==> src/rtl/pipe_field_scroller.sv <==
// rtl/pipe_field_scroller.sv - scrolling COLS x ROWS pipe playfield with spawn port, spacing and pass scoring
// Optional step speed-up with score is compiled in by defining PIPE_FIELD_SPEEDUP_EN.
module pipe_field_scroller #(
  parameter int ROWS            = 16,
  parameter int COLS            = 16,
  parameter int STEP_CYCLES     = 8,
  parameter int MIN_STEP_CYCLES = 2,
  parameter int PIPE_SPACING    = 4,
  parameter int BIRD_COL        = 3
) (
  input  logic                       clk,
  input  logic                       reset,
  input  logic                       start,
  input  logic                       gameover,
  input  logic                       spawn_valid,
  input  logic [ROWS-1:0]            spawn_col,
  output logic                       spawn_ready,
  output logic [COLS-1:0][ROWS-1:0]  field,
  output logic                       step,
  output logic                       pass_pulse,
  output logic [7:0]                 score,
  output logic                       running
);

  localparam int CW = $clog2(STEP_CYCLES + 1);
  localparam int GW = $clog2(PIPE_SPACING + 1);
  localparam logic [GW-1:0] GAP_MAX = GW'(PIPE_SPACING - 1);

  typedef enum logic [1:0] {
    S_IDLE,
    S_RUN,
    S_FROZEN
  } state_t;

  state_t        state;
  state_t        state_next;
  logic [CW-1:0] step_cnt;
  logic [GW-1:0] gap_cnt;
  logic [CW-1:0] period;
  logic [CW-1:0] period_m1;
  logic          accept;

`ifdef PIPE_FIELD_SPEEDUP_EN
  logic [31:0] dec;
  always_comb begin
    dec = {26'd0, score[7:2]};
    if (dec + 32'(MIN_STEP_CYCLES) >= 32'(STEP_CYCLES))
      period = CW'(MIN_STEP_CYCLES);
    else
      period = CW'(32'(STEP_CYCLES) - dec);
  end
`else
  assign period = CW'(STEP_CYCLES);
`endif

  assign period_m1   = period - CW'(1);
  assign running     = (state == S_RUN);
  // gameover on the step cycle suppresses the step entirely
  assign step        = running && (step_cnt == period_m1) && !gameover;
  assign spawn_ready = step && (gap_cnt >= GAP_MAX);
  assign accept      = spawn_ready && spawn_valid;

  always_ff @(posedge clk or posedge reset) begin
    if (reset) state <= S_IDLE;
    else       state <= state_next;
  end

  always_comb begin
    state_next = state;
    case (state)
      S_IDLE:   if (start)    state_next = S_RUN;
      S_RUN:    if (gameover) state_next = S_FROZEN;
      S_FROZEN: if (start)    state_next = S_IDLE;
      default:  state_next = S_IDLE;
    endcase
  end

  always_ff @(posedge clk or posedge reset) begin
    if (reset) begin
      field      <= '0;
      score      <= '0;
      pass_pulse <= 1'b0;
      step_cnt   <= '0;
      gap_cnt    <= GAP_MAX;
    end else begin
      pass_pulse <= 1'b0;
      case (state)
        S_IDLE: begin
          if (start) begin
            step_cnt <= '0;
            gap_cnt  <= GAP_MAX;
          end
        end
        S_RUN: begin
          if (step) begin
            step_cnt <= '0;
            for (int c = 1; c < COLS; c++) field[c] <= field[c-1];
            field[0] <= accept ? spawn_col : '0;
            if (accept)
              gap_cnt <= '0;
            else if (gap_cnt < GAP_MAX)
              gap_cnt <= gap_cnt + GW'(1);
            if (field[BIRD_COL] != '0) begin
              pass_pulse <= 1'b1;
              if (score != 8'hFF) score <= score + 8'd1;
            end
          end else if (!gameover) begin
            // a shortened period can leave the counter past the new end; fire next cycle
            if (step_cnt > period_m1) step_cnt <= period_m1;
            else                      step_cnt <= step_cnt + CW'(1);
          end
        end
        S_FROZEN: begin
          if (start) begin
            field    <= '0;
            score    <= '0;
            step_cnt <= '0;
          end
        end
        default: ;
      endcase
    end
  end

endmodule
==> config.mk <==
export PLATFORM = ihp-sg13g2
export DESIGN_NAME = pipe_field_scroller
export DESIGN_NICKNAME = d
export VERILOG_FILES = /design/src/rtl/pipe_field_scroller.sv
export SDC_FILE = /design/constraint.sdc
export NUM_CORES = 1
export LEC_CHECK = 0
export ABC_AREA = 1
export BUFFER_PORTS_ARGS = -buffer_cell sg13g2_buf_2
export CAP_MARGIN = 20
export CORE_ASPECT_RATIO = 0.9
export CORE_MARGIN = 25
export CORE_UTILIZATION = 57
export CTS_CLUSTER_SIZE = 5
export DETAILED_ROUTE_END_ITERATION = 8
export GPL_ROUTABILITY_DRIVEN = 0
export PLACE_DENSITY_LB_ADDON = 0.3
export SETUP_SLACK_MARGIN = 0.2
export SLEW_MARGIN = 10
export SYNTH_ARGS = -nofsm -noshare
export SYNTH_HDL_FRONTEND = slang
export SYNTH_SLANG_ARGS = --single-unit
==> constraint.sdc <==
create_clock -name clk -period 10.05 [get_ports clk]
set_input_delay 2.01 -clock clk [delete_from_list [all_inputs] [get_ports clk]]
set_output_delay 2.01 -clock clk [all_outputs]
set_load 0.01 [all_outputs]
==> ihp-sg13g2_excerpts/config.mk <==
# From ihp-sg13g2/config.mk (excerpt)
# A value set with ?= is a default, which the design's own settings replace.
export DONT_USE_CELLS += \
sg13g2_lgcp_1 \
sg13g2_sighold \
sg13g2_slgcp_1 \
sg13g2_dfrbp_2
export CORE_MARGIN ?= 17.5
export PLACE_DENSITY ?= 0.65
export MIN_ROUTING_LAYER    ?= Metal2
export MAX_ROUTING_LAYER    ?= Metal5
==> ihp-sg13g2_excerpts/tech.lef <==
# From ihp-sg13g2/lef/sg13g2_tech.lef (excerpt)
LAYER Metal2
  TYPE ROUTING ;
  DIRECTION VERTICAL ;
  PITCH 0.48 ;
  WIDTH 0.20 ;
END Metal2
LAYER Metal3
  TYPE ROUTING ;
  DIRECTION HORIZONTAL ;
  PITCH 0.42 ;
  WIDTH 0.20 ;
END Metal3
LAYER Metal4
  TYPE ROUTING ;
  DIRECTION VERTICAL ;
  PITCH 0.48 ;
  WIDTH 0.20 ;
END Metal4
LAYER Metal5
  TYPE ROUTING ;
  DIRECTION HORIZONTAL ;
  PITCH 0.42 ;
  WIDTH 0.20 ;
END Metal5
# From ihp-sg13g2/lef/sg13g2_stdcell.lef (excerpt)
SITE CoreSite
  CLASS CORE ;
  SIZE 0.48 BY 3.78 ;
END CoreSite
==> ihp-sg13g2_excerpts/setRC.tcl <==
# From ihp-sg13g2/setRC.tcl (excerpt)
# kohm/um and pF/um, for estimates until the routed wires are extracted.
set_layer_rc -layer Metal2 -resistance 2.53519E-03 -capacitance 1.69121E-04
set_layer_rc -layer Metal3 -resistance 1.54329E-03 -capacitance 1.82832E-04
set_layer_rc -layer Metal4 -resistance 6.31424E-04 -capacitance 1.66454E-04
set_layer_rc -layer Metal5 -resistance 6.84051E-04 -capacitance 8.57431E-05
set_wire_rc -signal -resistance 2.07259E-03 -capacitance 1.73072E-04
set_wire_rc -clock -resistance 2.48603E-03 -capacitance 1.44812E-04
==> ihp-sg13g2_excerpts/cells.lib <==
/* An excerpt, not the whole library; the values are those that the flow read. It holds, for a
   selection of cell families, the type with the most instances after synthesis of the first run. It
   also covers part of the worst setup path after layout of the first run. Delay tables are given
   for some arcs of that path. Further tables are examples, with their first few index points only.
   Everything else is left out. */
/* ihp-sg13g2/lib/sg13g2_stdcell_typ_1p20V_25C.lib */
library (sg13g2_stdcell_typ_1p20V_25C) {
  delay_model : table_lookup;
  capacitive_load_unit (1,pf);
  leakage_power_unit : "1pW";
  time_unit : "1ns";
  voltage_unit : "1V";
  nom_temperature : 25;
  nom_voltage : 1.2;
  operating_conditions (sg13g2_stdcell_typ_1p20V_25C) {
    process : 1;
    temperature : 25;
    voltage : 1.2;
  }
  lu_table_template (TIMING_DELAY_7x7ds1) {
    variable_1 : input_net_transition;
    variable_2 : total_output_net_capacitance;
  }
  power_lut_template (passive_POWER_7x1ds1) {
    variable_1 : input_transition_time;
  }
  cell (sg13g2_buf_1) {
    area : 7.2576;
    pin (X) {
      direction : "output";
      function : "A";
      timing () {
        related_pin : "A";
        timing_sense : positive_unate;
        timing_type : combinational;
        cell_fall (TIMING_DELAY_7x7ds1) {
          index_1 ("0.0186, 0.0966, 0.174, 0.3294, 0.6408, 1.263, 2.5074");
          index_2 ("0.001, 0.0234, 0.039, 0.0648, 0.108, 0.18, 0.3");
          values ( \
            "0.0526983, 0.107891, 0.142774, 0.200168, 0.296146, 0.455843, 0.722237", \
            "0.0854813, 0.142136, 0.177085, 0.234525, 0.330515, 0.491617, 0.756459", \
            "0.105421, 0.163464, 0.198522, 0.256115, 0.352066, 0.511884, 0.778005", \
            "0.132725, 0.194589, 0.229552, 0.287209, 0.383192, 0.54323, 0.809102", \
            "0.16867, 0.237272, 0.27227, 0.32979, 0.425438, 0.585066, 0.851331", \
            "0.212305, 0.292907, 0.329177, 0.387075, 0.482603, 0.641712, 0.908017", \
            "0.262584, 0.362418, 0.402889, 0.463657, 0.559591, 0.719389, 0.985341" \
          );
        }
      }
    }
    pin (A) {
      direction : "input";
      capacitance : 0.00226339;
    }
  }
  cell (sg13g2_dfrbpq_1) {
    area : 48.9888;
    cell_leakage_power : 510.516;
    pin (Q) {
      direction : "output";
      function : "IQ";
    }
    pin (CLK) {
      direction : "input";
      capacitance : 0.00276968;
      internal_power () {
        rise_power (passive_POWER_7x1ds1) {
          index_1 ("0.0186, 0.0966");
          values ( \
            "0.0110468, 0.0106605" \
          );
        }
      }
    }
    pin (D) {
      direction : "input";
      capacitance : 0.00141962;
    }
    pin (RESET_B) {
      direction : "input";
      capacitance : 0.00508666;
    }
    ff (IQ,IQN) {
      clear : "RESET_B'";
      clocked_on : "CLK";
      next_state : "D";
    }
  }
  cell (sg13g2_nand2_1) {
    area : 7.2576;
    cell_leakage_power : 81.2456;
    pin (Y) {
      direction : "output";
      function : "!(A*B)";
    }
    pin (A) {
      direction : "input";
      capacitance : 0.00288593;
    }
    pin (B) {
      direction : "input";
      capacitance : 0.00297812;
    }
  }
  cell (sg13g2_nor2_2) {
    area : 10.8864;
    pin (Y) {
      direction : "output";
      function : "!(A+B)";
      timing () {
        related_pin : "A";
        timing_sense : negative_unate;
        timing_type : combinational;
        cell_rise (TIMING_DELAY_7x7ds1) {
          index_1 ("0.0186, 0.0966, 0.174, 0.3294, 0.6408, 1.263, 2.5074");
          index_2 ("0.001, 0.0234, 0.039, 0.0648, 0.108, 0.18, 0.3");
          values ( \
            "0.0393946, 0.106203, 0.15156, 0.226241, 0.351065, 0.55913, 0.905332", \
            "0.0627281, 0.136898, 0.183051, 0.258155, 0.383367, 0.591488, 0.938075", \
            "0.0745904, 0.16073, 0.209575, 0.286174, 0.411712, 0.620061, 0.966714", \
            "0.0886413, 0.198483, 0.254663, 0.338018, 0.468399, 0.678387, 1.02547", \
            "0.103554, 0.253653, 0.325128, 0.424193, 0.570256, 0.792368, 1.14477", \
            "0.12346, 0.326083, 0.422011, 0.551189, 0.728166, 0.984079, 1.36435", \
            "0.151259, 0.4223, 0.551574, 0.725507, 0.961217, 1.27751, 1.72753" \
          );
        }
      }
    }
    pin (A) {
      direction : "input";
      capacitance : 0.00580332;
    }
    pin (B) {
      direction : "input";
      capacitance : 0.00560432;
    }
  }
  cell (sg13g2_o21ai_1) {
    area : 9.072;
    cell_leakage_power : 126.64;
    pin (Y) {
      direction : "output";
      function : "!((A1+A2)*B1)";
    }
    pin (A1) {
      direction : "input";
      capacitance : 0.00337155;
    }
    pin (A2) {
      direction : "input";
      capacitance : 0.0033406;
    }
    pin (B1) {
      direction : "input";
      capacitance : 0.00320963;
    }
  }
}
# --- Yosys cells after proc, flatten, opt, wreduce, memory -nomap -nowiden ---
# Index checks and enable logic that the tools add are counted.
# W data, S select, Z words.
totals:
  register_bits: 274
  latchBits: 0
  ram_bits: 0
  romBits: 0
  out_inout_bits: 268
  word_cells: 82
  memories: 0
classes:
  add_sub_neg: 3
  mul: 0
  div: 0
  n_lt_le_gt_ge: 3
  eq_ne: 13
  shift: 0
  mux: 26
  n_bitwise: 0
  reduce_logical: 16
op_table:
  columns: ["cell", "count"]
  rows:
  - ["$mux W256", 2]
  - ["$pmux W256 S2", 1]
  - ["$mux W8", 4]
  - ["$mux W16", 1]
  - ["$mux W4", 4]
  - ["$pmux W8 S2", 1]
  - ["$reduce_bool A16 Y1", 1]
  - ["$mux W3", 4]
  - ["$reduce_and A3 Y1", 3]
  - ["$add A8 B1 Y8 const B", 1]
  - ["$ne A2 B2 Y1 const B", 4]
  - ["$ne A8 B8 Y1 const B", 1]
  - ["$pmux W4 S2", 1]
  - ["$mux W2", 3]
  - ["$ne A2 B1 Y1 const B", 3]
  - ["$pmux W2 S3", 1]
  - ["$pmux W3 S2", 1]
  - ["$reduce_bool A2 Y1", 3]
  - ["$reduce_and A5 Y1", 1]
  - ["$add A4 B1 Y4 const B", 1]
  - ["$eq A4 B3 Y1 const B", 1]
  - ["$gt A4 B3 Y1 const B", 1]
  - ["$logic_and A1 B1 Y1", 4]
  - ["$reduce_and A4 Y1", 1]
  - ["11 further kinds", 13]

# --- Logic depth before layout (Yosys ltp) ---
# Gate-level depths: netlist of the first run.
logic_depth:
  depth_word: 8
  ltp_mapped: 12
  ltp_nobuf: 10

# --- Worst setup path before layout of the first run ---
# No wires, ideal clock.
synth_path:
  path_type: "input port to output port"
  from: "input port gameover"
  to: "output port step"
  arrival_time_ns: 2.408
  path_slack_ns: 5.632
  path_stages: 5
  n_path_buf: 2
  path_cell_list: "nor2_2 -> nand2_1 -> buf_4 -> inv_4 -> buf_1"
synth_via:
  elab_chain_cells: 2
synth_rtl:
  columns: ["item", "line", "text"]
  rows:
  - ["start: declaration", "14", "input logic gameover,"]
  - ["$logic_not A1 Y1", null, null]
  - ["$logic_and A1 B1 Y1", "59", "assign step = running && (step_cnt == period_m1) && !gameover;"]
  - ["end: declaration", "19", "output logic step,"]
# Every way passes these cells.

# --- Final worst setup path of the first run ---
# Same ends and word-level chain as after synthesis.

# --- Use of the excerpt's cells after synthesis of the first run ---
synth_cells_by_type:
  columns: ["cell", "count", "total_area_um2"]
  rows:
  - ["nand2_1", 283, 2053.9]
  - ["dfrbpq_1", 274, 13422.9]
  - ["o21ai_1", 268, 2431.3]
  - ["buf_1", 26, 188.7]
  - ["nor2_2", 1, 10.9]
  - ["types not in the excerpt (19)", 248, 1888.8]
  - ["total", 1100, 19996.5]

# --- Worst setup path after layout of the first run, arc by arc ---
# Extracted parasitics: loads include the wires, and delays are computed at the effective capacitance, not at the whole load.
layout_path_start:
  path_type: "input port to output port"
  input_arrival_ns: 2.0100
layout_arcs:
  columns: ["cell", "arc", "edges", "input_wire_delay_ns", "in_slew_ns", "fanout", "load_cap_pF", "arc_delay_ns", "out_arrival_ns"]
  rows:
  - ["buf_2", "A -> X", "fall -> fall", 0.0001, 0.0002, 4, 0.0223, 0.0807, 2.0908]
  - ["nor2_2", "A -> Y", "fall -> rise", 0.0005, 0.0455, 3, 0.0164, 0.0952, 2.1865]
  - ["nand2_1", "B -> Y", "rise -> fall", 0.0002, 0.0905, 3, 0.0128, 0.1128, 2.2995]
  - ["buf_1", "A -> X", "fall -> fall", 0.0001, 0.1034, 8, 0.0468, 0.1955, 2.4952]
  - ["inv_4", "A -> Y", "fall -> rise", 0.0009, 0.1495, 3, 0.0264, 0.0668, 2.5629]
  - ["buf_2", "A -> X", "rise -> rise", 0.0003, 0.0538, 1, 0.0149, 0.0943, 2.6575]
layout_capture:
  arrival_time_ns: 2.6578
  t_required_ns: 8.0400
  path_slack_ns: 5.3822

==> results of run 1 <==
-- through the flow --
step | area (µm²) | hold slack, ps | util [%]
3_5_place_dp | 22900 | 267 | 66.9
3_3_place_gp | 22900 | 260 | 66.9
6_report | 25600 | 279 | 75.0
4_1_cts | 25600 | 272 | 75.0
5_1_grt | 25600 | 280 | 75.0
2_1_floorplan | 20000 | 250 | -
-- placed cells by master, fill, tap and decap left out, drive strengths merged, types with 5 or more instances in the layout --
cell type / Yosys / routed
nand3: 10 / 10
nand2: 288 / 288
dfrbpq: 274 / 274
nand4: 5 / 5
buf: 57 / 484
o21ai: 268 / 268
nor3: 8 / 8
inv: 162 / 163
nor2: 16 / 16
a21oi: 5 / 5
-- routing by layer --
| layer | global-route usage (%) | share of wire [%] | vias to the layer above |
|---|---|---|---|
| Metal5 | 0 | 0 | - |
| Metal2 | 27.6 | 52 | 4282 |
| Metal4 | 0.193 | 2.9 | 0 |
| Metal1 | - | - | 4583 |
| Metal3 | 17.0 | 45 | 241 |
-- flip-flops by register name, summed over array words and instances, names as in the netlist --
signal and cells:
state 2, score 8, pass_pulse 1, step_cnt 4, gap_cnt 3, field 256
-- worst max-delay path: stages --
cell and delay (ps):
buf_2 80, nor2_2 100, nand2_1 110, buf_1 200
inv_4 70, buf_2 90
-- area by class of cell --
cell class	instances	area (µm²)
Timing Repair Buffer	419	3560
Inverter	162	896
Clock inverter	1	5.44
Sequential cell	274	13400
Fill cell	1388	8570
Multi-Input combinational cell	607	5010
Clock buffer	65	2750
-- worst paths after layout --
| check | from | to | slack (ps) | cells past startpoint |
|---|---|---|---|---|
| max | gameover | step | 5380 | 6 |
| min | gap_cnt[2] | gap_cnt[2] | 280 | 2 |
| max reg2reg | state[0] | field[254] | 7540 | 14 |
| min reg2reg | gap_cnt[2] | gap_cnt[2] | 280 | 2 |
| max in group asynchronous | reset | field[127] | 6480 | 9 |
| min in group asynchronous | reset | field[200] | 1980 | 2 |
-- power groups by stage --
| stage | Clock, mW | Sequential, mW | Combinational, mW |
|---|---|---|---|
| final | 1.23 | 1.88 | 0.550 |
| after global routing | 1.28 | 1.90 | 0.607 |
| after CTS | 1.24 | 1.88 | 0.555 |
| after detailed placement | 0 | 1.89 | 0.545 |
| after global placement | 0 | 1.88 | 0.536 |
| after floorplan | 0 | 1.94 | 0.241 |
-- kinds of logic (layout without fill, tap and decap cells) --
family | Yosys count | after routing | synth area share [%]
DFF | 274 | 274 | 67.1
buffers and inverters | 219 | 647 | 7.83
xor gates and xnor gates | 1 | 1 | 0.0726
AOI/OAI and AO/OA | 275 | 275 | 12.5
and+or+nand+nor | 331 | 331 | 12.5
==> impl_metrics.tcl, run 1 <==
set metrics [dict create \
    status "complete, no violations" \
    ys_ff_latch 274 \
    dp_cells 1462 \
    hold_path_class "reg2reg" \
    post-synth-top-count-cell "nand2_1" \
    taps 0 \
    die_area_mm2 0.0563 \
    start_util_pct 58.4 \
    grt_overflow_total 0 \
    dr_wl_metal3_mm 21.3 \
    hold_violations 0 \
    synthTopCellsByArea "dfrbpq_1 67%, o21ai_1 12%, nand2_1 10%" \
    synth_area_mm2 0.0200 \
    cts_tree "done" \
    ys_seq_area_share_pct 67.1 \
    p_sw_share_pct 21.5 \
    cp_max_fo 8 \
    synth_top_cell_area_share_pct 67.1 \
    p_int_mw 2.88 \
    maxSlewHeadroom_pct 82.0 \
    coreArea_mm2 0.0342 \
    syn_avg_cell_area_um2 18.2 \
    drv_fanout 0 \
    ctsResizeCount 0 \
    clk_pin_slew_ps 20 \
    routed_wl_mm 47.5 \
    final.setup_skew_ps 6.84 \
    cts_setup_buffers 0 \
    peakVddDrop_mv 2.59 \
    diodes 0 \
    syn_to_final_growth_pct 28.3 \
    row_count 46 \
    seq_power_share_pct 51.4 \
    synth-main-ff-cell "dfrbpq_1" \
    die_y_um 228 \
    wl_metal2_mm 24.9 \
    power.total_mw 3.66 \
    switchingPower_mw 0.787 \
    finalNetCount 1549 \
    arrival_ps 2660 \
    grt_pass1_vias 9117 \
    grt.total_usage_pct 10.9 \
    setup_viol 0 \
    clkSinkCount 274 \
    cts_made_buffers 64 \
    power_density_mw_per_mm2 143 \
    fin_crit_sh_pct 46.4 \
    dr_total_vias 9106 \
    power_frac_comb_pct 15.0 \
    ctsHoldBuffers 0 \
    setup_slack_ps 5380 \
    p_leak_nw 745 \
    first_pass_iters 5 \
    synth_top_cell_by_area "dfrbpq_1" \
    syn-num-nets 1121 \
    grt_max_degree 9 \
    yosys-top-cells-count "283 x nand2_1, 274 x dfrbpq_1, 268 x o21ai_1" \
    drc 0 \
    dieWidth_um 247 \
    hpwl_mm 36.0 \
    io_pins 289 \
    antenna_found_initial 0 \
    fin_tns_setup_ps 0 \
    ys_warn_count 1 \
    end_kind "output port" \
    h-tree-depth 3 \
    wl_per_cell_um 31.1 \
    avgViaCountPerCell 5.96 \
    ant_nets 0 \
    numPortBuffers 288 \
    drv_cap 0 \
    layout-drive-gt1-share_pct 23.9 \
    synth_cell_types 24 \
    syn_inst 1100 \
    clkPwrFrac_pct 33.6 \
    cts_root_buf "buf_8" \
    min_period_ps 4670 \
    grt_pass1_wl_mm 70.3 \
    clkLatencyLatePin_ps 320 \
    start_kind "input port" \
    fmax_mhz 214 \
    wl_metal4_mm 1.37 \
    cp.required_ps 8040 \
    cts_max_path_buffers 3 \
    finalNonFillerCells 1528 \
    drtIter0Drc 563 \
    rsz0062_at_grt "no" \
    criticalPathCategory "in2out" \
    preCtsSetupSlack_ps 5390 \
    final_max_slew_viol_count 0 \
    worstMarginPinSlew_ps 450 \
]
Power figures use the tool's default switching activity.
==> run 2, diff against run 1 <==
- ABC_AREA: 1 -> 0
- CORE_UTILIZATION: 57 -> 53
- clock period: 10.05 -> 4.3 ns (I/O delays scaled with it)
==> impl_metrics.tcl, run 2 <==
set metrics [dict create \
    hp-start "gap_cnt[2]" \
    io_pins 289 \
    rsz0062_at_grt "no" \
    synth_cell_types 27 \
    peakVddDrop_mv 4.71 \
    cts_made_buffers 64 \
    seqCellArea_mm2 0.0134 \
    hpwl_mm 34.9 \
    end_kind "register" \
    power_density_mw_per_mm2 268 \
    cts_max_path_buffers 3 \
    ant_nets 0 \
    ctsHoldBuffers 0 \
    clk_pin_slew_ps 20 \
    first_pass_iters 4 \
    cp.required_ps 4510 \
    setup_viol 0 \
    clkSinkCount 274 \
    status "complete, no violations" \
    min_path_cells 2 \
    final_common_cell "buf_2" \
    syn_to_final_growth_pct 25.2 \
    cp_max_fo 8 \
    fillers 1656 \
    cts_root_buf "buf_8" \
    min_delay_worst_endpoint "gap_cnt[2]" \
    syn_avg_cell_area_um2 21.0 \
    wl_metal4_um 684 \
    layout_common_cells "288 x buf_2, 274 x dfrbpq_1, 266 x inv_1" \
    antenna_found_initial 0 \
    synth_top_cell_by_area "dfrbpq_1" \
    dr_wl_metal3_mm 20.9 \
    p_leak_nw 955 \
    top_register "field" \
    fin_tns_setup_ps 0 \
    grt_max_degree 9 \
    ctsResizeCount 0 \
    criticalPathCategory "in2reg" \
    drtIter0Drc 587 \
    syn_inst 945 \
    cts_setup_buffers 0 \
    crit_path_start "gameover" \
    numPortBuffers 288 \
    reg2reg_to "field[87]" \
    worstMarginPinSlew_ps 444 \
    multiInputGateArea_mm2 0.00360 \
    grt-busiest-layer "Metal2" \
    die_area_mm2 0.0592 \
    synth_area_mm2 0.0198 \
    synthTopCellsByArea "dfrbpq_1 68%, a22oi_1 14%, inv_1 7.3%" \
    drv_fanout 0 \
    ys_warn_count 1 \
    clkLatencyLatePin_ps 330 \
    timing.rr.start "step_cnt[0]" \
    start_kind "input port" \
    min_period_ps 2430 \
    dr_total_vias 8270 \
    final_max_slew_viol_count 0 \
    layout-drive-gt1-share_pct 26.1 \
    ys_seq_area_share_pct 67.8 \
    fmax_mhz 412 \
    start_util_pct 53.8 \
    h-tree-depth 3 \
    largestRegisters "field x256, score x8, step_cnt x4" \
    regToRegSetupSlack_ps 2090 \
    use_metal4_pct 0.0660 \
    post-route-util_pct 67.3 \
    post-synth-top-count-cell "dfrbpq_1" \
    grt_pass1_wl_mm 66.5 \
    routed_wl_mm 44.7 \
    wl_per_cell_um 32.7 \
    cts_tree "done" \
    largest_reg_flops 256 \
    final.setup_skew_ps 7.19 \
    maxSlewHeadroom_pct 82.3 \
    grt_overflow_total 0 \
    row_count 48 \
    grt.total_usage_pct 9.72 \
    ys_ff_latch 274 \
    dp_cells 1299 \
    synth-main-ff-cell "dfrbpq_1" \
    syn-num-nets 966 \
    avgViaCountPerCell 6.06 \
    hold_path_class "reg2reg" \
    reg2reg_depth 12 \
    grtUsagemetal3_pct 16.1 \
    power.total_mw 6.65 \
    grt_pass1_vias 8654 \
    taps 0 \
    drc 0 \
    finalNonFillerCells 1365 \
    finalNetCount 1386 \
    metal2_usage_pct 23.5 \
    yosys-top-cells-count "274 x dfrbpq_1, 266 x inv_1, 259 x a22oi_1" \
    drv_cap 0 \
    arrival_ps 2630 \
    wl_metal2_mm 23.1 \
    dieWidth_um 254 \
    synth_top_cell_area_share_pct 67.8 \
    diodes 0 \
    hold_violations 0 \
    fin_crit_sh_pct 56.5 \
    die_y_um 233 \
    coreArea_mm2 0.0368 \
]
==> run 2: metrics by stage <==
step	cell area (µm²)	setup WS [ps]	hold WS [ps]
6_report	24800	1870	289
2_1_floorplan	19800	893	255
4_1_cts	24800	1880	284
3_5_place_dp	22000	1570	273
3_3_place_gp	22000	1660	269
5_1_grt	24800	1740	308
==> run 2: area by class of cell <==
| type | count | share of cell area (%) |
|---|---|---|
| clock buffers | 65 | 11.1 |
| repair buffers | 416 | 14.3 |
| inverters | 268 | 5.91 |
| multi-input cells | 341 | 14.5 |
| flip-flops and latches | 274 | 54.1 |
| clock inverters | 1 | 0.0220 |
==> run 2: worst max path at each step <==
stage / to / slack, ps
global placement: field[67] / 1660
CTS: field[87] / 1880
floorplan: field[0] / 890
finish: field[87] / 1870
global route: field[87] / 1740
detailed placement: field[68] / 1570
==> run 2: metal layers <==
layer / vias up / part of all wire, %
Metal1: 4258 / -
Metal2: 3900 / 52
Metal3: 112 / 47
Metal4: 0 / 1.5
Metal5: - / 0
==> run 2: worst max-delay path: stages <==
cell and delay (ps):
buf_2 70, or4_1 240, inv_2 60, buf_1 150, buf_1 180, buf_1 190
buf_1 190, buf_1 190, buf_1 180, buf_1 170, a22oi_1 110, inv_1 40
==> run 2: report_power, final <==
group / internal (mW) / total [mW] / switching, mW
sequential: 3.50 / 3.51 / 0.0154
combinational: 0.0708 / 0.253 / 0.182
clock: 2.03 / 2.89 / 0.859
total: 5.59 / 6.65 / 1.06
==> run 2: kinds of logic after synthesis <==
| kind of cell | synth area share, % |
|---|---|
| AND/OR/NAND/NOR | 2.66 |
| buffers and inverters | 14.0 |
| AO/OA/AOI/OAI | 15.5 |
| flip-flops | 67.8 |
==> run 3, diff against run 2 <==
- CORE_UTILIZATION: 53 -> 48
- clock period: 4.3 -> 2.15 ns (I/O delays scaled with it)
==> impl_metrics.tcl, run 3 (synthesis gave the netlist of run 2 again) <==
set metrics [dict create \
    fillers 1984 \
    top_register "field" \
    switchingPower_mw 2.08 \
    power_density_mw_per_mm2 532 \
    hpwl_mm 36.0 \
    cts_root_buf "buf_8" \
    power_frac_comb_pct 3.9 \
    end_kind "output port" \
    ctsResizeCount 0 \
    drc 0 \
    grt_pass1_wl_mm 66.3 \
    layout-drive-gt1-share_pct 26.8 \
    start_kind "register" \
    die_y_um 243 \
    cts_max_path_buffers 3 \
    post-route-util_pct 61.8 \
    clkPwrFrac_pct 43.2 \
    drtIter0Drc 394 \
    grt.total_usage_pct 9.10 \
    avgViaCountPerCell 6.02 \
    numPortBuffers 288 \
    min_period_ps 1650 \
    dr_total_vias 8317 \
    critPathMostFrequentCell "buf_2" \
    clkLatencyLatePin_ps 330 \
    worstMarginPinSlew_ps 487 \
    seq_power_share_pct 52.9 \
    status "complete, no violations" \
    criticalPathCategory "reg2out" \
    critPathSlowestCell "or4_1" \
    final.setup_skew_ps 7.36 \
    clkSinkCount 274 \
    routed_wl_mm 45.1 \
    cts_made_buffers 64 \
    p_int_mw 11.2 \
    wl_per_cell_um 32.6 \
    grt_max_degree 9 \
    grt_overflow_total 0 \
    final_max_slew_viol_count 0 \
    path_buf_inv 3 \
    finalNetCount 1403 \
    h-tree-depth 3 \
    maxSlewHeadroom_pct 80.6 \
    wl_metal2_mm 23.4 \
    cp_max_fo 7 \
    setup_viol 0 \
    largest_reg_flops 256 \
    diodes 0 \
    peakVddDrop_mv 7.89 \
    ant_nets 0 \
    syn_to_final_growth_pct 26.1 \
    fin_crit_sh_pct 76.6 \
    die_area_mm2 0.0641 \
    final_common_cell "buf_2" \
    drv_fanout 0 \
    antenna_found_initial 0 \
    fin_tns_setup_ps 0 \
    drv_cap 0 \
    cp.required_ps 1720 \
    arrival_ps 1220 \
    max_stage_delay_ps 250 \
    taps 0 \
    wl_metal4_um 595 \
    crit_family "simple AND/OR/NAND/NOR gates" \
    cts_setup_buffers 0 \
    clk_pin_slew_ps 20 \
    cts_tree "done" \
    fmax_mhz 607 \
    largestRegisters "field x256, score x8, step_cnt x4" \
    coreArea_mm2 0.0404 \
    dieWidth_um 264 \
    row_count 50 \
    ctsHoldBuffers 0 \
    rsz0062_at_grt "no" \
    path_cells "nand3b_1, or4_1, inv_2, buf_2, buf_2" \
    p_leak_nw 1150 \
    io_pins 289 \
    hold_path_class "reg2reg" \
    layout_common_cells "299 x buf_2, 274 x dfrbpq_1, 266 x inv_1" \
    p_sw_share_pct 15.7 \
    hold_violations 0 \
    grt_pass1_vias 8603 \
    dr_wl_metal3_mm 21.1 \
    first_pass_iters 4 \
    start_util_pct 49.1 \
]
run 3: worst reg2reg max path: stages, from the launching register on:
cell	delay (ps)
dfrbpq_1	210
nand3b_1	150
or4_1	250
and2_1	210
buf_2	180
buf_1	170
buf_1	170
a22oi_1	120
inv_1	40
run 3: path summary, 6_finish.rpt:
check | from | end | slack, ps | cells after the start
worst max-delay path | step_cnt[0] | step | 500 | 5
worst min register to register | gap_cnt[2] | gap_cnt[2] | 270 | 2
max in group asynchronous | reset | field[203] | 1130 | 5
worst max register to register | step_cnt[0] | field[238] | 530 | 8
min in group asynchronous | reset | field[82] | 360 | 2
worst min-delay path | gap_cnt[2] | gap_cnt[2] | 270 | 2
run 3: metrics by stage:
| stage | hold WS (ps) | setup WS, ps | cells | power, mW | instance area (µm²) |
|---|---|---|---|---|---|
| 5_1_grt | 238 | 356 | 1382 | 13.6 | 25000 |
| 3_5_place_dp | 271 | 396 | 1316 | 7.59 | 22200 |
| 6_report | 273 | 504 | 1382 | 13.3 | 25000 |
| 3_3_place_gp | 272 | 419 | 1316 | 7.58 | 22200 |
| 2_1_floorplan | 255 | 312 | 945 | 7.60 | 19800 |
| 4_1_cts | 250 | 469 | 1382 | 13.3 | 25000 |
run 3: layout make-up:
class	instances	area [µm²]	share of cell area [%]
sequential	274	13400	53.8
timing repair buffer	433	3720	14.9
multi-input combinational	341	3600	14.4
clock buffer	65	2750	11.0
inverter	268	1470	5.88
clock inverter	1	5.44	0.0218
run 3: power by group through the flow:
stage          clock network (mW)  registers [mW]  logic, mW
2_1_floorplan                   0            7.08      0.518
3_5_place_dp                    0            7.07      0.519
3_3_place_gp                    0            7.07      0.509
5_1_grt                      5.97            7.02      0.583
6_report                     5.74            7.02      0.522
4_1_cts                      5.77            7.02      0.524
run 3: layer usage:
metal	GRT usage, %	part of all wire, %
Metal4	0	1.3
Metal3	15.2	47
Metal2	21.9	52
Metal5	0	0.018
